**config.mk**
```make
export PLATFORM = ihp-sg13g2
export DESIGN_NAME = uart_tx_buffer_flat
export DESIGN_NICKNAME = d
export VERILOG_FILES = /design/src/rtl/uart_tx_buffer_if.sv /design/src/rtl/uart_tx_buffer.sv /design/src/flat_wrapper.sv
export SDC_FILE = /design/constraint.sdc
export NUM_CORES = 1
export LEC_CHECK = 0
export ABC_AREA = 1
export BUFFER_PORTS_ARGS = -buffer_cell sg13g2_buf_2
export CAP_MARGIN = 25
export CORE_MARGIN = 30
export CORE_UTILIZATION = 30
export DETAILED_ROUTE_END_ITERATION = 8
export PLACE_DENSITY = 0.47
export REMOVE_ABC_BUFFERS = 1
export SLEW_MARGIN = 0
export SYNTH_ARGS = -nofsm -noshare
export SYNTH_HDL_FRONTEND = slang
export SYNTH_SLANG_ARGS = --single-unit
```
**constraint.sdc**
```tcl
create_clock -name clk -period 2.2 [get_ports clk]
set_input_delay 0 -clock clk [delete_from_list [all_inputs] [get_ports clk]]
set_output_delay 0 -clock clk [all_outputs]
set_load 0.005 [all_outputs]
```
**src/rtl/uart_tx_buffer_if.sv**
```systemverilog
// Byte-queue and transmitter handshake bundle
// for the buffered UART transmit source.
interface uart_tx_buffer_if #(
  parameter int DEPTH_LOG2 = 4
);
  logic                wr_en;
  logic [7:0]          wr_data;
  logic                full;
  logic                empty;
  logic [DEPTH_LOG2:0] count;
  logic                overflow;
  logic                busy;
  logic                new_data_tx;
  logic [7:0]          data_tx;

  modport master (
    output wr_en,
    output wr_data,
    output busy,
    input  full,
    input  empty,
    input  count,
    input  overflow,
    input  new_data_tx,
    input  data_tx
  );

  modport slave (
    input  wr_en,
    input  wr_data,
    input  busy,
    output full,
    output empty,
    output count,
    output overflow,
    output new_data_tx,
    output data_tx
  );
endinterface

```
**src/rtl/uart_tx_buffer.sv**
```systemverilog
// Byte FIFO feeding the serial transmitter one
// start pulse at a time, with a busy-ack window.
module uart_tx_buffer #(
  parameter int DEPTH_LOG2  = 4,
  parameter int ACK_TIMEOUT = 4
) (
  input  logic             clk,
  input  logic             rst,
  uart_tx_buffer_if.slave  bus
);
  localparam int DEPTH = 1 << DEPTH_LOG2;
  localparam int CW    = DEPTH_LOG2 + 1;
  localparam int TW    =
    (ACK_TIMEOUT > 1) ? $clog2(ACK_TIMEOUT) : 1;
  localparam logic [CW-1:0] FULL_CNT = CW'(DEPTH);
  localparam logic [TW-1:0] T_LAST =
    TW'(ACK_TIMEOUT - 1);

  typedef enum logic [1:0] {
    S_IDLE,
    S_WAIT_ACK,
    S_WAIT_DONE
  } state_t;

  state_t                r_state;
  state_t                w_state_nxt;
  logic [7:0]            r_mem [DEPTH];
  logic [DEPTH_LOG2-1:0] r_wr_ptr;
  logic [DEPTH_LOG2-1:0] r_rd_ptr;
  logic [CW-1:0]         r_count;
  logic [TW-1:0]         r_timer;
  logic [TW-1:0]         w_timer_nxt;
  logic                  r_overflow;
  logic                  r_new_data;
  logic [7:0]            r_data_tx;
  logic                  w_full;
  logic                  w_empty;
  logic                  w_push;
  logic                  w_pop;

  assign w_full  = (r_count == FULL_CNT);
  assign w_empty = (r_count == '0);
  assign w_push  = bus.wr_en && !w_full;

  assign bus.full        = w_full;
  assign bus.empty       = w_empty;
  assign bus.count       = r_count;
  assign bus.overflow    = r_overflow;
  assign bus.new_data_tx = r_new_data;
  assign bus.data_tx     = r_data_tx;

  always_comb begin
    w_state_nxt = r_state;
    w_timer_nxt = '0;
    w_pop       = 1'b0;
    unique case (r_state)
      S_IDLE: begin
        if (!w_empty && !bus.busy) begin
          w_pop       = 1'b1;
          w_state_nxt = S_WAIT_ACK;
        end
      end
      S_WAIT_ACK: begin
        // no ack inside the window: byte counts as sent
        if (bus.busy)
          w_state_nxt = S_WAIT_DONE;
        else if (r_timer == T_LAST)
          w_state_nxt = S_IDLE;
        else
          w_timer_nxt = r_timer + 1'b1;
      end
      S_WAIT_DONE: begin
        if (!bus.busy)
          w_state_nxt = S_IDLE;
      end
      default: w_state_nxt = S_IDLE;
    endcase
  end

  always_ff @(posedge clk) begin
    if (rst) begin
      r_state <= S_IDLE;
      r_timer <= '0;
    end else begin
      r_state <= w_state_nxt;
      r_timer <= w_timer_nxt;
    end
  end

  always_ff @(posedge clk) begin
    if (w_push)
      r_mem[r_wr_ptr] <= bus.wr_data;
  end

  always_ff @(posedge clk) begin
    if (rst) begin
      r_wr_ptr   <= '0;
      r_rd_ptr   <= '0;
      r_count    <= '0;
      r_overflow <= 1'b0;
      r_new_data <= 1'b0;
      r_data_tx  <= 8'h00;
    end else begin
      r_overflow <= bus.wr_en && w_full;
      r_new_data <= w_pop;
      if (w_push)
        r_wr_ptr <= r_wr_ptr + 1'b1;
      if (w_pop) begin
        r_data_tx <= r_mem[r_rd_ptr];
        r_rd_ptr  <= r_rd_ptr + 1'b1;
      end
      unique case ({w_push, w_pop})
        2'b10:   r_count <= r_count + 1'b1;
        2'b01:   r_count <= r_count - 1'b1;
        default: r_count <= r_count;
      endcase
    end
  end
endmodule

```
**src/flat_wrapper.sv**
```systemverilog
// flat-port wrapper written by rule: the top's interface ports become plain ports
module uart_tx_buffer_flat 
#(
  parameter int DEPTH_LOG2  = 4,
  parameter int ACK_TIMEOUT = 4
)
  (clk, rst, bus_wr_en, bus_wr_data, bus_busy, bus_full, bus_empty, bus_count, bus_overflow, bus_new_data_tx, bus_data_tx);
  uart_tx_buffer_if #(.DEPTH_LOG2(DEPTH_LOG2)) bus_i ();
  input  logic clk;
  input  logic rst;
  input wire logic [$bits(bus_i.wr_en)-1:0] bus_wr_en;
  input wire logic [$bits(bus_i.wr_data)-1:0] bus_wr_data;
  input wire logic [$bits(bus_i.busy)-1:0] bus_busy;
  output wire logic [$bits(bus_i.full)-1:0] bus_full;
  output wire logic [$bits(bus_i.empty)-1:0] bus_empty;
  output wire logic [$bits(bus_i.count)-1:0] bus_count;
  output wire logic [$bits(bus_i.overflow)-1:0] bus_overflow;
  output wire logic [$bits(bus_i.new_data_tx)-1:0] bus_new_data_tx;
  output wire logic [$bits(bus_i.data_tx)-1:0] bus_data_tx;
  assign bus_i.wr_en = bus_wr_en;
  assign bus_i.wr_data = bus_wr_data;
  assign bus_i.busy = bus_busy;
  assign bus_full = bus_i.full;
  assign bus_empty = bus_i.empty;
  assign bus_count = bus_i.count;
  assign bus_overflow = bus_i.overflow;
  assign bus_new_data_tx = bus_i.new_data_tx;
  assign bus_data_tx = bus_i.data_tx;
  uart_tx_buffer #(.DEPTH_LOG2(DEPTH_LOG2), .ACK_TIMEOUT(ACK_TIMEOUT)) u_core (.clk(clk), .rst(rst), .bus(bus_i));
endmodule
```
-- After elaboration in Yosys (flattened, before gate mapping)
Memory sizes are Yosys's and may differ from the RTL's. A register that Yosys moved wholly into a read port is not among the register bits.
Cells that the tools add are included.
- bits in registers: 19
- bits in writable memories: 128
- output and inout bits: 17
- word-level logic and storage cells: 44
- memories: 1
- $add $sub $neg: 5
- equality and inequality tests: 9
- mux-type cells: 10
- bitwise gates (word level): 1
- reduce and logical (&&, ||, !) cells: 11
- memory list (name ; depth ; width ; read ports ; clocked after memory_dff ; write ports ; line ; source):
    u_core.r_mem ; 16 ; 8 ; 1 ; 1 ; 1 ; uart_tx_buffer.sv:27 ; logic [7:0] r_mem [DEPTH];
- operators with widths (kind ; number):
    5-bit case mux with 2 select lines ; 1
    4-bit by 1-bit adder with 4-bit output (second input constant) ; 2
    2-bit two-way mux ; 4
    2-bit equality test (second input constant) ; 3
    2-bit case mux with 3 select lines ; 1
    5-bit by 1-bit adder with 5-bit output (second input constant) ; 1
    5-bit equality test (second input constant) ; 1
    5-bit zero test ; 1
    5-bit by 1-bit subtractor with 5-bit output (second input constant) ; 1
    2-bit by 1-bit equality test with 1-bit output (second input constant) ; 2
    1-bit two-way mux ; 4
    4-bit OR reduction ; 1
    1-bit logical AND ; 3
    1-bit zero test ; 3
    3-bit by 2-bit inequality test with 1-bit output (second input constant) ; 1
    3-bit AND reduction ; 1
    2-bit by 1-bit adder with 2-bit output (second input constant) ; 1
    2-bit zero test ; 1
    2-bit by 1-bit inequality test with 1-bit output (second input constant) ; 1
    2-bit inequality test (second input constant) ; 1
    2-bit nonzero test ; 1
    1-bit NOT ; 1

-- Longest topological paths before layout
Gate-level depths: netlist of the first run.
- depth after elaboration: 7
- mapped depth: 13
- depth with buffers taken out: 12

-- Worst setup path before layout of the first run
Ideal clock, no wire load.
- path kind: register to register
- from: reg u_core.r_count[0] (netlist: u_core.bus.count[0])
- to: reg u_core.r_count[4] (netlist: u_core.bus.count[4])
- library setup time: 120 ps
- data arrival time: 1057 ps
- data required time: 2080 ps
- slack: 1023 ps
- stages on the path, launching flop included: 13
- path buffers: 1
- clock period less this slack: 1177 ps
- cell sequence: dfrbpq_1 > nor2_2 > nand2_1 > nor2b_2 > nor2b_1 > buf_4 > nand2_2 > nand2_2 > a21oi_2 > nand2b_2 > nand3_1 > nand2_2 > nor2_2
- word-level cells in the longest chain between the ends: 7
- RTL lines (what ; line ; source):
    start: declaration ; uart_tx_buffer.sv:30 ; logic [CW-1:0] r_count;
    start signal: assignment ; uart_tx_buffer.sv:113 ; 2'b10: r_count <= r_count + 1'b1;
    start signal: assignment ; uart_tx_buffer.sv:114 ; 2'b01: r_count <= r_count - 1'b1;
    start signal: assignment ; uart_tx_buffer.sv:115 ; default: r_count <= r_count;
    5-bit zero test * ; uart_tx_buffer.sv:42 ; assign w_empty = (r_count == '0);
    via bus_empty ; flat_wrapper.sv:15 ; output wire logic [$bits(bus_i.empty)-1:0] bus_empty;
    1-bit zero test * ; uart_tx_buffer.sv:58 ; if (!w_empty && !bus.busy) begin
    1-bit logical AND * ; uart_tx_buffer.sv:58 ;
    1-bit two-way mux * ; uart_tx_buffer.sv:58 ;
    1-bit two-way mux * ; uart_tx_buffer.sv:56 ; unique case (r_state)
    2-bit by 1-bit equality test with 1-bit output or 2-bit equality test (tied branches) ; uart_tx_buffer.sv:112 ; unique case ({w_push, w_pop})
    5-bit case mux with 2 select lines or 2-bit nonzero test (tied branches) ; - ;
Mark *: on every way through the listed nets, which the timed path passes. The rest lies on a longest branch.
A chain may end at the register's enable or synchronous reset.

-- Worst setup path in the final report of the first run
- from: reg u_core.r_count[0] (netlist: u_core.bus.count[0])
- to: reg u_core.r_rd_ptr[3]
- word-level cells in the longest chain between the ends: 5
- RTL lines (what ; line ; source):
    5-bit zero test ; uart_tx_buffer.sv:42 ;
    1-bit zero test ; uart_tx_buffer.sv:58 ;
    1-bit logical AND ; uart_tx_buffer.sv:58 ;
    1-bit two-way mux ; uart_tx_buffer.sv:58 ;
    1-bit two-way mux ; uart_tx_buffer.sv:56 ;
    end signal: assignment ; uart_tx_buffer.sv:110 ; r_rd_ptr <= r_rd_ptr + 1'b1;
    end: declaration ; uart_tx_buffer.sv:29 ; logic [DEPTH_LOG2-1:0] r_rd_ptr;
No other way between the ends.

==> results of run 1 <==
[worst max-delay path by stage]
stage / slack, ps / cells past startpoint / startpoint / endpoint
final: 530 / 10 / u_core.bus.count[0] / u_core.r_rd_ptr[3]
after global routing: 290 / 10 / u_core.bus.count[0] / u_core.r_rd_ptr[3]
after CTS: 480 / 10 / u_core.bus.count[0] / u_core.r_rd_ptr[3]
after detailed placement: 490 / 10 / u_core.bus.count[0] / u_core.r_rd_ptr[3]
after global placement: 450 / 10 / u_core.bus.count[2] / u_core.r_rd_ptr[3]
after floorplan: 610 / 8 / u_core.r_rd_ptr[0] / u_core.bus.data_tx[3]
[cell families (layout without fill, tap and decap cells)]
kind of cell / after synthesis / count (layout) / synth area share
simple gates: 342 / 342 / 0.218
buf+inv: 81 / 206 / 0.0441
flops: 155 / 155 / 0.577
other cells: 1 / 155 / 0.000551
xor+xnor: 3 / 3 / 0.00331
compound gates: 220 / 220 / 0.157
[final cells by class]
class                           count  area (um^2)  area share
Clock buffer                       49         1500      0.0916
Clock inverter                      5         27.2     0.00166
Inverter                           33          181      0.0111
Multi-Input combinational cell    565         4990       0.304
Sequential cell                   155         7590       0.463
Tie cell                          155         1120      0.0685
Timing Repair Buffer              119          998      0.0608
[timing repair]
item / CTS / global route
hold endpoints to repair: 29 / 0
hold buffers: 9 / 0
setup buffers: 0 / 0
setup endpoints to repair: 0 / 0
resized for setup: 0 / 0
[metal layers]
layer | vias to the layer above | wire [um]
Metal1 | 3233 | -
Metal5 | - | 0
Metal4 | 0 | 298
Metal3 | 45 | 13700
Metal2 | 2645 | 14300
[through the flow]
step                total power [W]  hold WS (ps)  setup WS, ps  utilization
global placement            0.00614           173           448        0.340
CTS                         0.00930          47.5           481        0.378
floorplan                   0.00555          52.7           605            -
global route                0.00964          56.0           294        0.378
detailed placement          0.00613           179           494        0.340
finish                      0.00923          56.2           528        0.378
[report_power, final]
group / internal [W] / switching [W]
Sequential: 0.00446 / 0.000194
Combinational: 0.000562 / 0.000875
Clock: 0.00216 / 0.000973
Total: 0.00718 / 0.00204
[cell usage in the layout, fill, tap and decap left out, drive strengths merged]
cell / instances
nor3: 11
nor2: 26
nand3: 61
a22oi: 12
dlygate4sd3: 9
inv: 38
o21ai: 153
a21oi: 47
tiehi: 155
a221oi: 6
nor2b: 2
and2: 4
and3: 1
xnor2: 3
nand2b: 55
nand2: 181
nand4: 1
dfrbpq: 155
buf: 159
a21o: 2
[worst max-delay path, cell delays in order (launching register included)]
cell and delay [ps]:
dfrbpq_1 260, nor2_2 70, nand2_1 60, nor2b_2 40, nor2b_1 350, inv_2 140, buf_1 180, nor2_1 170
nand2_1 100, o21ai_1 110, a21oi_1 50
[sequential cells by signal, indices dropped and copies added, names as in the netlist]
signal                  flops
u_core.r_mem              128
u_core.bus.data_tx          8
u_core.bus.count            5
u_core.r_rd_ptr             4
u_core.r_wr_ptr             4
u_core.r_state              2
u_core.r_timer              2
u_core.bus.new_data_tx      1
u_core.bus.overflow         1
==> impl_metrics.env, run 1 <==
export IMPL_outcome="finished, violations left"
export IMPL_violations="max-fanout violations"
export IMPL_fill_cells=2804
export IMPL_grt_busiest_layer="Metal2"
export IMPL_syn_to_final_growth_pct=24.7
export IMPL_yosysSeqAreaShare=0.577
export IMPL_grt_pass1_wl_um=42900
export IMPL_finalInstanceArea_mm2=0.0164
export IMPL_cts_tree="built"
export IMPL_cp_end_kind="flop"
export IMPL_postSynthCellCount=802
export IMPL_overflow=0
export IMPL_r2r_slack_ps=530
export IMPL_core_mm2=0.0434
export IMPL_nNetsFinal=1090
export IMPL_clock_sinks=155
export IMPL_antenna_cells=0
export IMPL_synth_area_leader_cell="dfrbpq_1"
export IMPL_drive_above_1_share=0.106
export IMPL_ios=29
export IMPL_synth_area_leaders="dfrbpq_1 58%, o21ai_1 11%, nand2_1 8.8%"
export IMPL_reg2reg_depth=10
export IMPL_drt_iter0_drc=227
export IMPL_gp_congestion=0.491
export IMPL_crit_fanout=8
export IMPL_cts_inserted_buffers=49
export IMPL_yosysMostFrequentCell="nand2_1"
export IMPL_r2r_end="u_core.r_rd_ptr[3]"
export IMPL_synth_flop_cell="dfrbpq_1"
export IMPL_drv_fanout=1
export IMPL_period_minus_slack_ps=1670
export IMPL_die_h_um=270
export IMPL_grt_pass1_vias=6314
export IMPL_r2r_start="u_core.bus.count[0]"
export IMPL_dpl_instance_area_mm2=0.0147
export IMPL_htree_levels=5
export IMPL_hold_depth=4
export IMPL_row_count=55
export IMPL_yosys_area_top_type_share=0.577
export IMPL_metal2_usage=0.120
export IMPL_setup_violations=0
export IMPL_avgSynthCellArea_um2=16.4
export IMPL_setup_tns_ps=0
export IMPL_hold_end="u_core.r_mem[8][5]"
export IMPL_synthDistinctLibCells=28
export IMPL_skew_ps=4.47
export IMPL_grt_util_metal3=0.0928
export IMPL_vias=5923
export IMPL_cp_start_kind="flop"
export IMPL_hp_class="in -> reg"
export IMPL_drv_slew=0
export IMPL_synth_seq_cells=155
export IMPL_finalWirelength_um=28300
export IMPL_antenna_found_initial=0
export IMPL_finalHoldViolCount=0
export IMPL_post_drt_wl_per_cell_um=26.2
export IMPL_chipWidth_um=270
export IMPL_grt_metal4_usage=0
export IMPL_synthTopCellsByCount="159 x nand2_1, 155 x dfrbpq_1, 153 x o21ai_1"
export IMPL_grtUsageTotal=0.0525
export IMPL_hold_start="bus_wr_data[5]"
export IMPL_rsz0062_at_grt="false"
export IMPL_yosys_warnings=1
export IMPL_fin_cells=1081
export IMPL_drc=0
export IMPL_fmax_mhz=598
export IMPL_routed_via_density=5.48
export IMPL_vdd_drop_max_mv=17.7
export IMPL_dp_final_hpwl_um=21300
export IMPL_slew_limit_headroom=0.817
export IMPL_leakage_nw=1760
export IMPL_root_buffer="buf_8"
export IMPL_power_density_mw_per_mm2=562
export IMPL_die_area_mm2=0.0726
export IMPL_start_util=0.303
export IMPL_netlist_area_mm2=0.0132
export IMPL_required_ps=2430
export IMPL_worst_slew_pin_slew_ps=458
export IMPL_grt_max_degree=17
export IMPL_drt_pass1_iterations=4
export IMPL_critical_path_class="reg -> reg"
export IMPL_port_buffer_count=28
export IMPL_cap_violations=0
export IMPL_clk_latency_ps=370
export IMPL_cp_arrival_ps=1910
export IMPL_nWellTaps=0
export IMPL_final_antenna_net_count=0
export IMPL_cts_clk_slew_worst_paths_ps=30
export IMPL_min_period_over_period=0.760
export IMPL_cts_max_path_buffers=3
export IMPL_placed_cells=1018
No activity file was read; power rests on OpenSTA's default activity.
==> run 2: changes to the inputs <==
--- a/config.mk
+++ b/config.mk
@@ -11,7 +11,7 @@
 export CORE_MARGIN = 30
 export CORE_UTILIZATION = 30
 export DETAILED_ROUTE_END_ITERATION = 8
-export PLACE_DENSITY = 0.47
+export PLACE_DENSITY = 0.48
 export REMOVE_ABC_BUFFERS = 1
 export SLEW_MARGIN = 0
 export SYNTH_ARGS = -nofsm -noshare
==> constraint.sdc (replaced) <==
create_clock -name clk -period 1.5 [get_ports clk]
set_input_delay 0 -clock clk [delete_from_list [all_inputs] [get_ports clk]]
set_output_delay 0 -clock clk [all_outputs]
set_load 0.005 [all_outputs]
==> run 2 against run 1 <==
Clock-buffer cell count did not move. Die area did not move. The run still ends with max-fanout violations unresolved. Global-route usage rose by 0.096 points. Design area rose by 1.1%. Clock power rose by 46%. Sequential share of layout area fell by 0.51 points. First-iteration DRC count rose by 0.88%. Worst setup slack got worse by 360 ps. Worst hold slack got worse by 14 ps. Final cell count rose by 1.3%.
==> impl_metrics.env, run 2 (synthesis results as in run 1) <==
export IMPL_drv_fanout=1
export IMPL_clock_sinks=155
export IMPL_outcome="finished, violations left"
export IMPL_violations="max-fanout violations"
export IMPL_min_period_over_period=0.890
export IMPL_critical_path_top_delay_family="simple AND/OR/NAND/NOR gates"
export IMPL_finalInstanceArea_mm2=0.0166
export IMPL_row_count=55
export IMPL_htree_levels=5
export IMPL_gp_congestion=0.491
export IMPL_drc=0
export IMPL_largest_reg_flops=128
export IMPL_drv_slew=0
export IMPL_syn_to_final_growth_pct=26.0
export IMPL_slew_limit_headroom=0.877
export IMPL_cts_tree="built"
export IMPL_routed_via_density=5.59
export IMPL_final_core_util=0.382
export IMPL_placed_cells=1033
export IMPL_finalHoldViolCount=0
export IMPL_layout_common_cells="159 x nand2_1, 155 x dfrbpq_1, 155 x tiehi, 153 x o21ai_1, 85 x buf_1"
export IMPL_cp_end_kind="flop"
export IMPL_power_density_mw_per_mm2=819
export IMPL_cts_repair_resized=0
export IMPL_ios=29
export IMPL_layout_commonest_cell="nand2_1"
export IMPL_cp_arrival_ps=1580
export IMPL_cap_violations=0
export IMPL_vias=6124
export IMPL_nWellTaps=0
export IMPL_antenna_cells=0
export IMPL_crit_fanout=8
export IMPL_final_antenna_net_count=0
export IMPL_fmax_mhz=749
export IMPL_crit_chain="inv_1 > nor2_2 > buf_8 > buf_1 > a21oi_1 > nand3_1 > nand3_1 > and2_1 > a21oi_1"
export IMPL_fin_cells=1095
export IMPL_leakage_nw=1750
export IMPL_grtUsageTotal=0.0534
export IMPL_setup_violations=0
export IMPL_grt_pass1_wl_um=43800
export IMPL_port_buffer_count=28
export IMPL_hp_class="in -> reg"
export IMPL_rsz0062_at_grt="false"
export IMPL_clk_latency_ps=380
export IMPL_root_buffer="buf_8"
export IMPL_cp_buffers_inverters=3
export IMPL_postCtsSetupRepairBufs=0
export IMPL_post_drt_wl_per_cell_um=26.3
export IMPL_die_h_um=270
export IMPL_period_minus_slack_ps=1330
export IMPL_skew_ps=8.46
export IMPL_grt_pass1_vias=6338
export IMPL_core_mm2=0.0434
export IMPL_overflow=0
export IMPL_cts_inserted_buffers=49
export IMPL_nNetsFinal=1104
export IMPL_fill_cells=2781
export IMPL_multi_input_area_mm2=0.00499
export IMPL_cts_clk_slew_worst_paths_ps=30
export IMPL_critical_path_class="reg -> reg"
export IMPL_required_ps=1740
export IMPL_cts_max_path_buffers=3
export IMPL_seq_area_mm2=0.00759
export IMPL_fin_hold_ws_ps=42.4
export IMPL_dpl_instance_area_mm2=0.0149
export IMPL_regMostFlops="u_core.r_mem"
export IMPL_slowest_stage="nor2_2"
export IMPL_cp_slowest_stage_delay_ps=230
export IMPL_cp_start_kind="flop"
export IMPL_drt_iter0_drc=229
export IMPL_grt_max_degree=17
export IMPL_chipWidth_um=270
export IMPL_finalWirelength_um=28800
export IMPL_setup_tns_ps=0
export IMPL_antenna_found_initial=0
export IMPL_worst_slew_pin_slew_ps=309
export IMPL_drt_pass1_iterations=4
export IMPL_drive_above_1_share=0.115
export IMPL_die_area_mm2=0.0726
export IMPL_vdd_drop_max_mv=22.8
export IMPL_dp_final_hpwl_um=21800
export IMPL_start_util=0.303
## run 2: worst min-delay path, stage by stage
cell     delay, ps
buf_2           60
inv_1           40
buf_1          190
o21ai_1        100
## run 2: final timing paths
kind,from,end,slack [ps],cells past startpoint
setup / recovery,u_core.r_rd_ptr[1],u_core.bus.data_tx[6],170,9
setup reg to reg,u_core.r_rd_ptr[1],u_core.bus.data_tx[6],170,9
hold / removal,bus_wr_data[7],u_core.r_mem[11][7],40,4
hold reg to reg,u_core.r_timer[0],u_core.r_timer[0],270,1
## run 2: per-stage QoR
stage | worst slack, ps | total power [W]
final | 165 | 0.0136
after detailed placement | 172 | 0.00905
after CTS | 152 | 0.0137
after global routing | 2.95 | 0.0142
after global placement | 180 | 0.00905
after floorplan | -94.9 | 0.00814
## run 2: power by group
group / internal (W) / switching (W) / total, W
Clock: 0.00317 / 0.00142 / 0.00459
Combinational: 0.000887 / 0.00130 / 0.00218
Sequential: 0.00654 / 0.000268 / 0.00681
Total: 0.0106 / 0.00299 / 0.0136
## run 2: cell type report
type / count / share of cell area
sequential: 155 / 0.457
clock buffer: 49 / 0.0906
inverter: 33 / 0.0109
tie: 155 / 0.0678
clock inverter: 5 / 0.00164
multi-input combinational: 565 / 0.301
timing repair buffer: 133 / 0.0711
## run 2: repair_timing
| action | CTS | global route |
|---|---|---|
| hold endpoints to repair | 27 | 0 |
| setup endpoints to repair | 0 | 1 |
| hold buffers | 8 | 0 |
## run 2: per-layer routing
metal,vias to the layer above,routed length (um),global-route usage
Metal1,3255,-,-
Metal2,2789,14500,0.122
Metal3,80,13700,0.0942
Metal4,0,543,0
Metal5,-,0,0
==> run 3: changes to the inputs <==
==> constraint.sdc (replaced) <==
create_clock -name clk -period 1.5 [get_ports clk]
set_input_delay 0.075 -clock clk [delete_from_list [all_inputs] [get_ports clk]]
set_output_delay 0.075 -clock clk [all_outputs]
set_load 0.005 [all_outputs]
==> run 3 against run 2 <==
The flow still finishes with violations (max-fanout violations). Sequential power about the same. Core utilization decreased by 0.13 points. Global-route usage is essentially flat. Final cell count shrank 0.18%. Worst hold slack gained 67 ps. Via count shrank 1.2%.
==> impl_metrics.env, run 3 (synthesis results as in run 1) <==
export IMPL_row_count=55
export IMPL_leakage_nw=1750
export IMPL_worst_slew_pin_slew_ps=343
export IMPL_slowest_stage="dfrbpq_1"
export IMPL_die_h_um=270
export IMPL_crit_fanout=8
export IMPL_layout_common_cells="159 x nand2_1, 155 x dfrbpq_1, 155 x tiehi, 153 x o21ai_1, 78 x buf_1"
export IMPL_power_density_mw_per_mm2=823
export IMPL_gp_congestion=0.492
export IMPL_routed_via_density=5.53
export IMPL_die_area_mm2=0.0726
export IMPL_ios=29
export IMPL_cts_tree="built"
export IMPL_rsz0062_at_grt="false"
export IMPL_final_core_util=0.381
export IMPL_antenna_cells=0
export IMPL_root_buffer="buf_8"
export IMPL_cts_clk_slew_worst_paths_ps=30
export IMPL_grt_pass1_wl_um=43800
export IMPL_drv_slew=0
export IMPL_cp_arrival_ps=1570
export IMPL_drc=0
export IMPL_cts_max_path_buffers=3
export IMPL_layout_commonest_cell="nand2_1"
export IMPL_drt_pass1_iterations=4
export IMPL_cap_violations=0
export IMPL_nWellTaps=0
export IMPL_drive_above_1_share=0.120
export IMPL_drv_fanout=1
export IMPL_required_ps=1740
export IMPL_min_period_over_period=0.891
export IMPL_vdd_drop_max_mv=27.2
export IMPL_violations="max-fanout violations"
export IMPL_fin_cells=1093
export IMPL_start_util=0.303
export IMPL_overflow=0
export IMPL_place_worst_setup_slack_ps=162
export IMPL_crit_chain="inv_1 > buf_2 > buf_1 > buf_2 > nand3_1 > a21oi_1 > a21o_1 > a22oi_1 > a21oi_1"
export IMPL_setup_violations=0
export IMPL_vias=6049
export IMPL_cp_slowest_stage_delay_ps=190
export IMPL_skew_ps=17.6
export IMPL_grt_max_degree=17
export IMPL_cts_inserted_buffers=49
export IMPL_critical_path_class="reg -> reg"
export IMPL_cts_repair_resized=0
export IMPL_chipWidth_um=270
export IMPL_post_drt_wl_per_cell_um=25.8
export IMPL_final_antenna_net_count=0
export IMPL_finalWirelength_um=28200
export IMPL_cp_start_kind="flop"
export IMPL_antenna_found_initial=0
export IMPL_clk_latency_ps=380
export IMPL_grt_pass1_vias=6305
export IMPL_dp_final_hpwl_um=21300
export IMPL_fmax_mhz=748
export IMPL_finalInstanceArea_mm2=0.0165
export IMPL_outcome="finished, violations left"
export IMPL_port_buffer_count=28
export IMPL_cts_hold_buffers=8
export IMPL_hp_class="in -> reg"
export IMPL_period_minus_slack_ps=1340
export IMPL_core_mm2=0.0434
export IMPL_nNetsFinal=1102
export IMPL_postCtsSetupRepairBufs=0
export IMPL_layout_setup_ws_ps=164
export IMPL_slew_limit_headroom=0.863
export IMPL_dpl_instance_area_mm2=0.0149
export IMPL_largest_reg_flops=128
export IMPL_htree_levels=5
export IMPL_placed_cells=1031
export IMPL_finalHoldViolCount=0
export IMPL_drt_iter0_drc=241
export IMPL_setup_tns_ps=0
export IMPL_clock_sinks=155
export IMPL_cp_end_kind="flop"
export IMPL_syn_to_final_growth_pct=25.6
export IMPL_regMostFlops="u_core.r_mem"
export IMPL_grtUsageTotal=0.0531
==> run 3: changes by cell type in the layout (fill, tap and decap cells not counted) <==
cell,before,now
buf_2,34,42
buf_4,2,3
buf_1,85,78
buf_8,37,33
==> run 3: through the flow <==
stage	power [W]	hold WS, ps
CTS	0.0137	97.2
global route	0.0143	113
finish	0.0136	110
floorplan	0.00814	128
global placement	0.00907	251
detailed placement	0.00907	252
==> run 3: cell type report <==
| cell class | count | area (um^2) |
|---|---|---|
| clock buffer | 49 | 1500 |
| clock inverter | 5 | 27.2 |
| fill | 2791 | 26900 |
| inverter | 33 | 181 |
| multi-input combinational | 565 | 4990 |
| sequential | 155 | 7590 |
| tie | 155 | 1120 |
| timing repair buffer | 131 | 1120 |
==> run 3: final timing paths <==
path / start / to / slack (ps) / cells past startpoint
max reg2reg: u_core.r_rd_ptr[1] / u_core.bus.data_tx[5] / 160 / 9
min reg2reg: u_core.r_timer[0] / u_core.r_timer[0] / 270 / 1
max: u_core.r_rd_ptr[1] / u_core.bus.data_tx[5] / 160 / 9
min: bus_wr_data[6] / u_core.r_mem[12][6] / 110 / 4
==> run 3: per-layer routing <==
layer / track usage / wire (um) / part of all wire / vias to the layer above
Metal1: - / - / - / 3247
Metal5: 0 / 0 / 0 / -
Metal3: 0.0917 / 13400 / 0.48 / 70
Metal2: 0.124 / 14400 / 0.51 / 2732
Metal4: 0 / 370 / 0.013 / 0
==> run 3: critical path: cells and delay by family, from the launching register on <==
family,cells,cell delay [ps]
buf+inv,4,550
compound gates,4,350
flops,1,190
simple gates,1,120
==> run 3: where the power goes <==
part,internal [W],total (W),switching [W]
clock network,0.00317,0.00461,0.00144
registers,0.00654,0.00681,0.000263
logic,0.000879,0.00220,0.00132
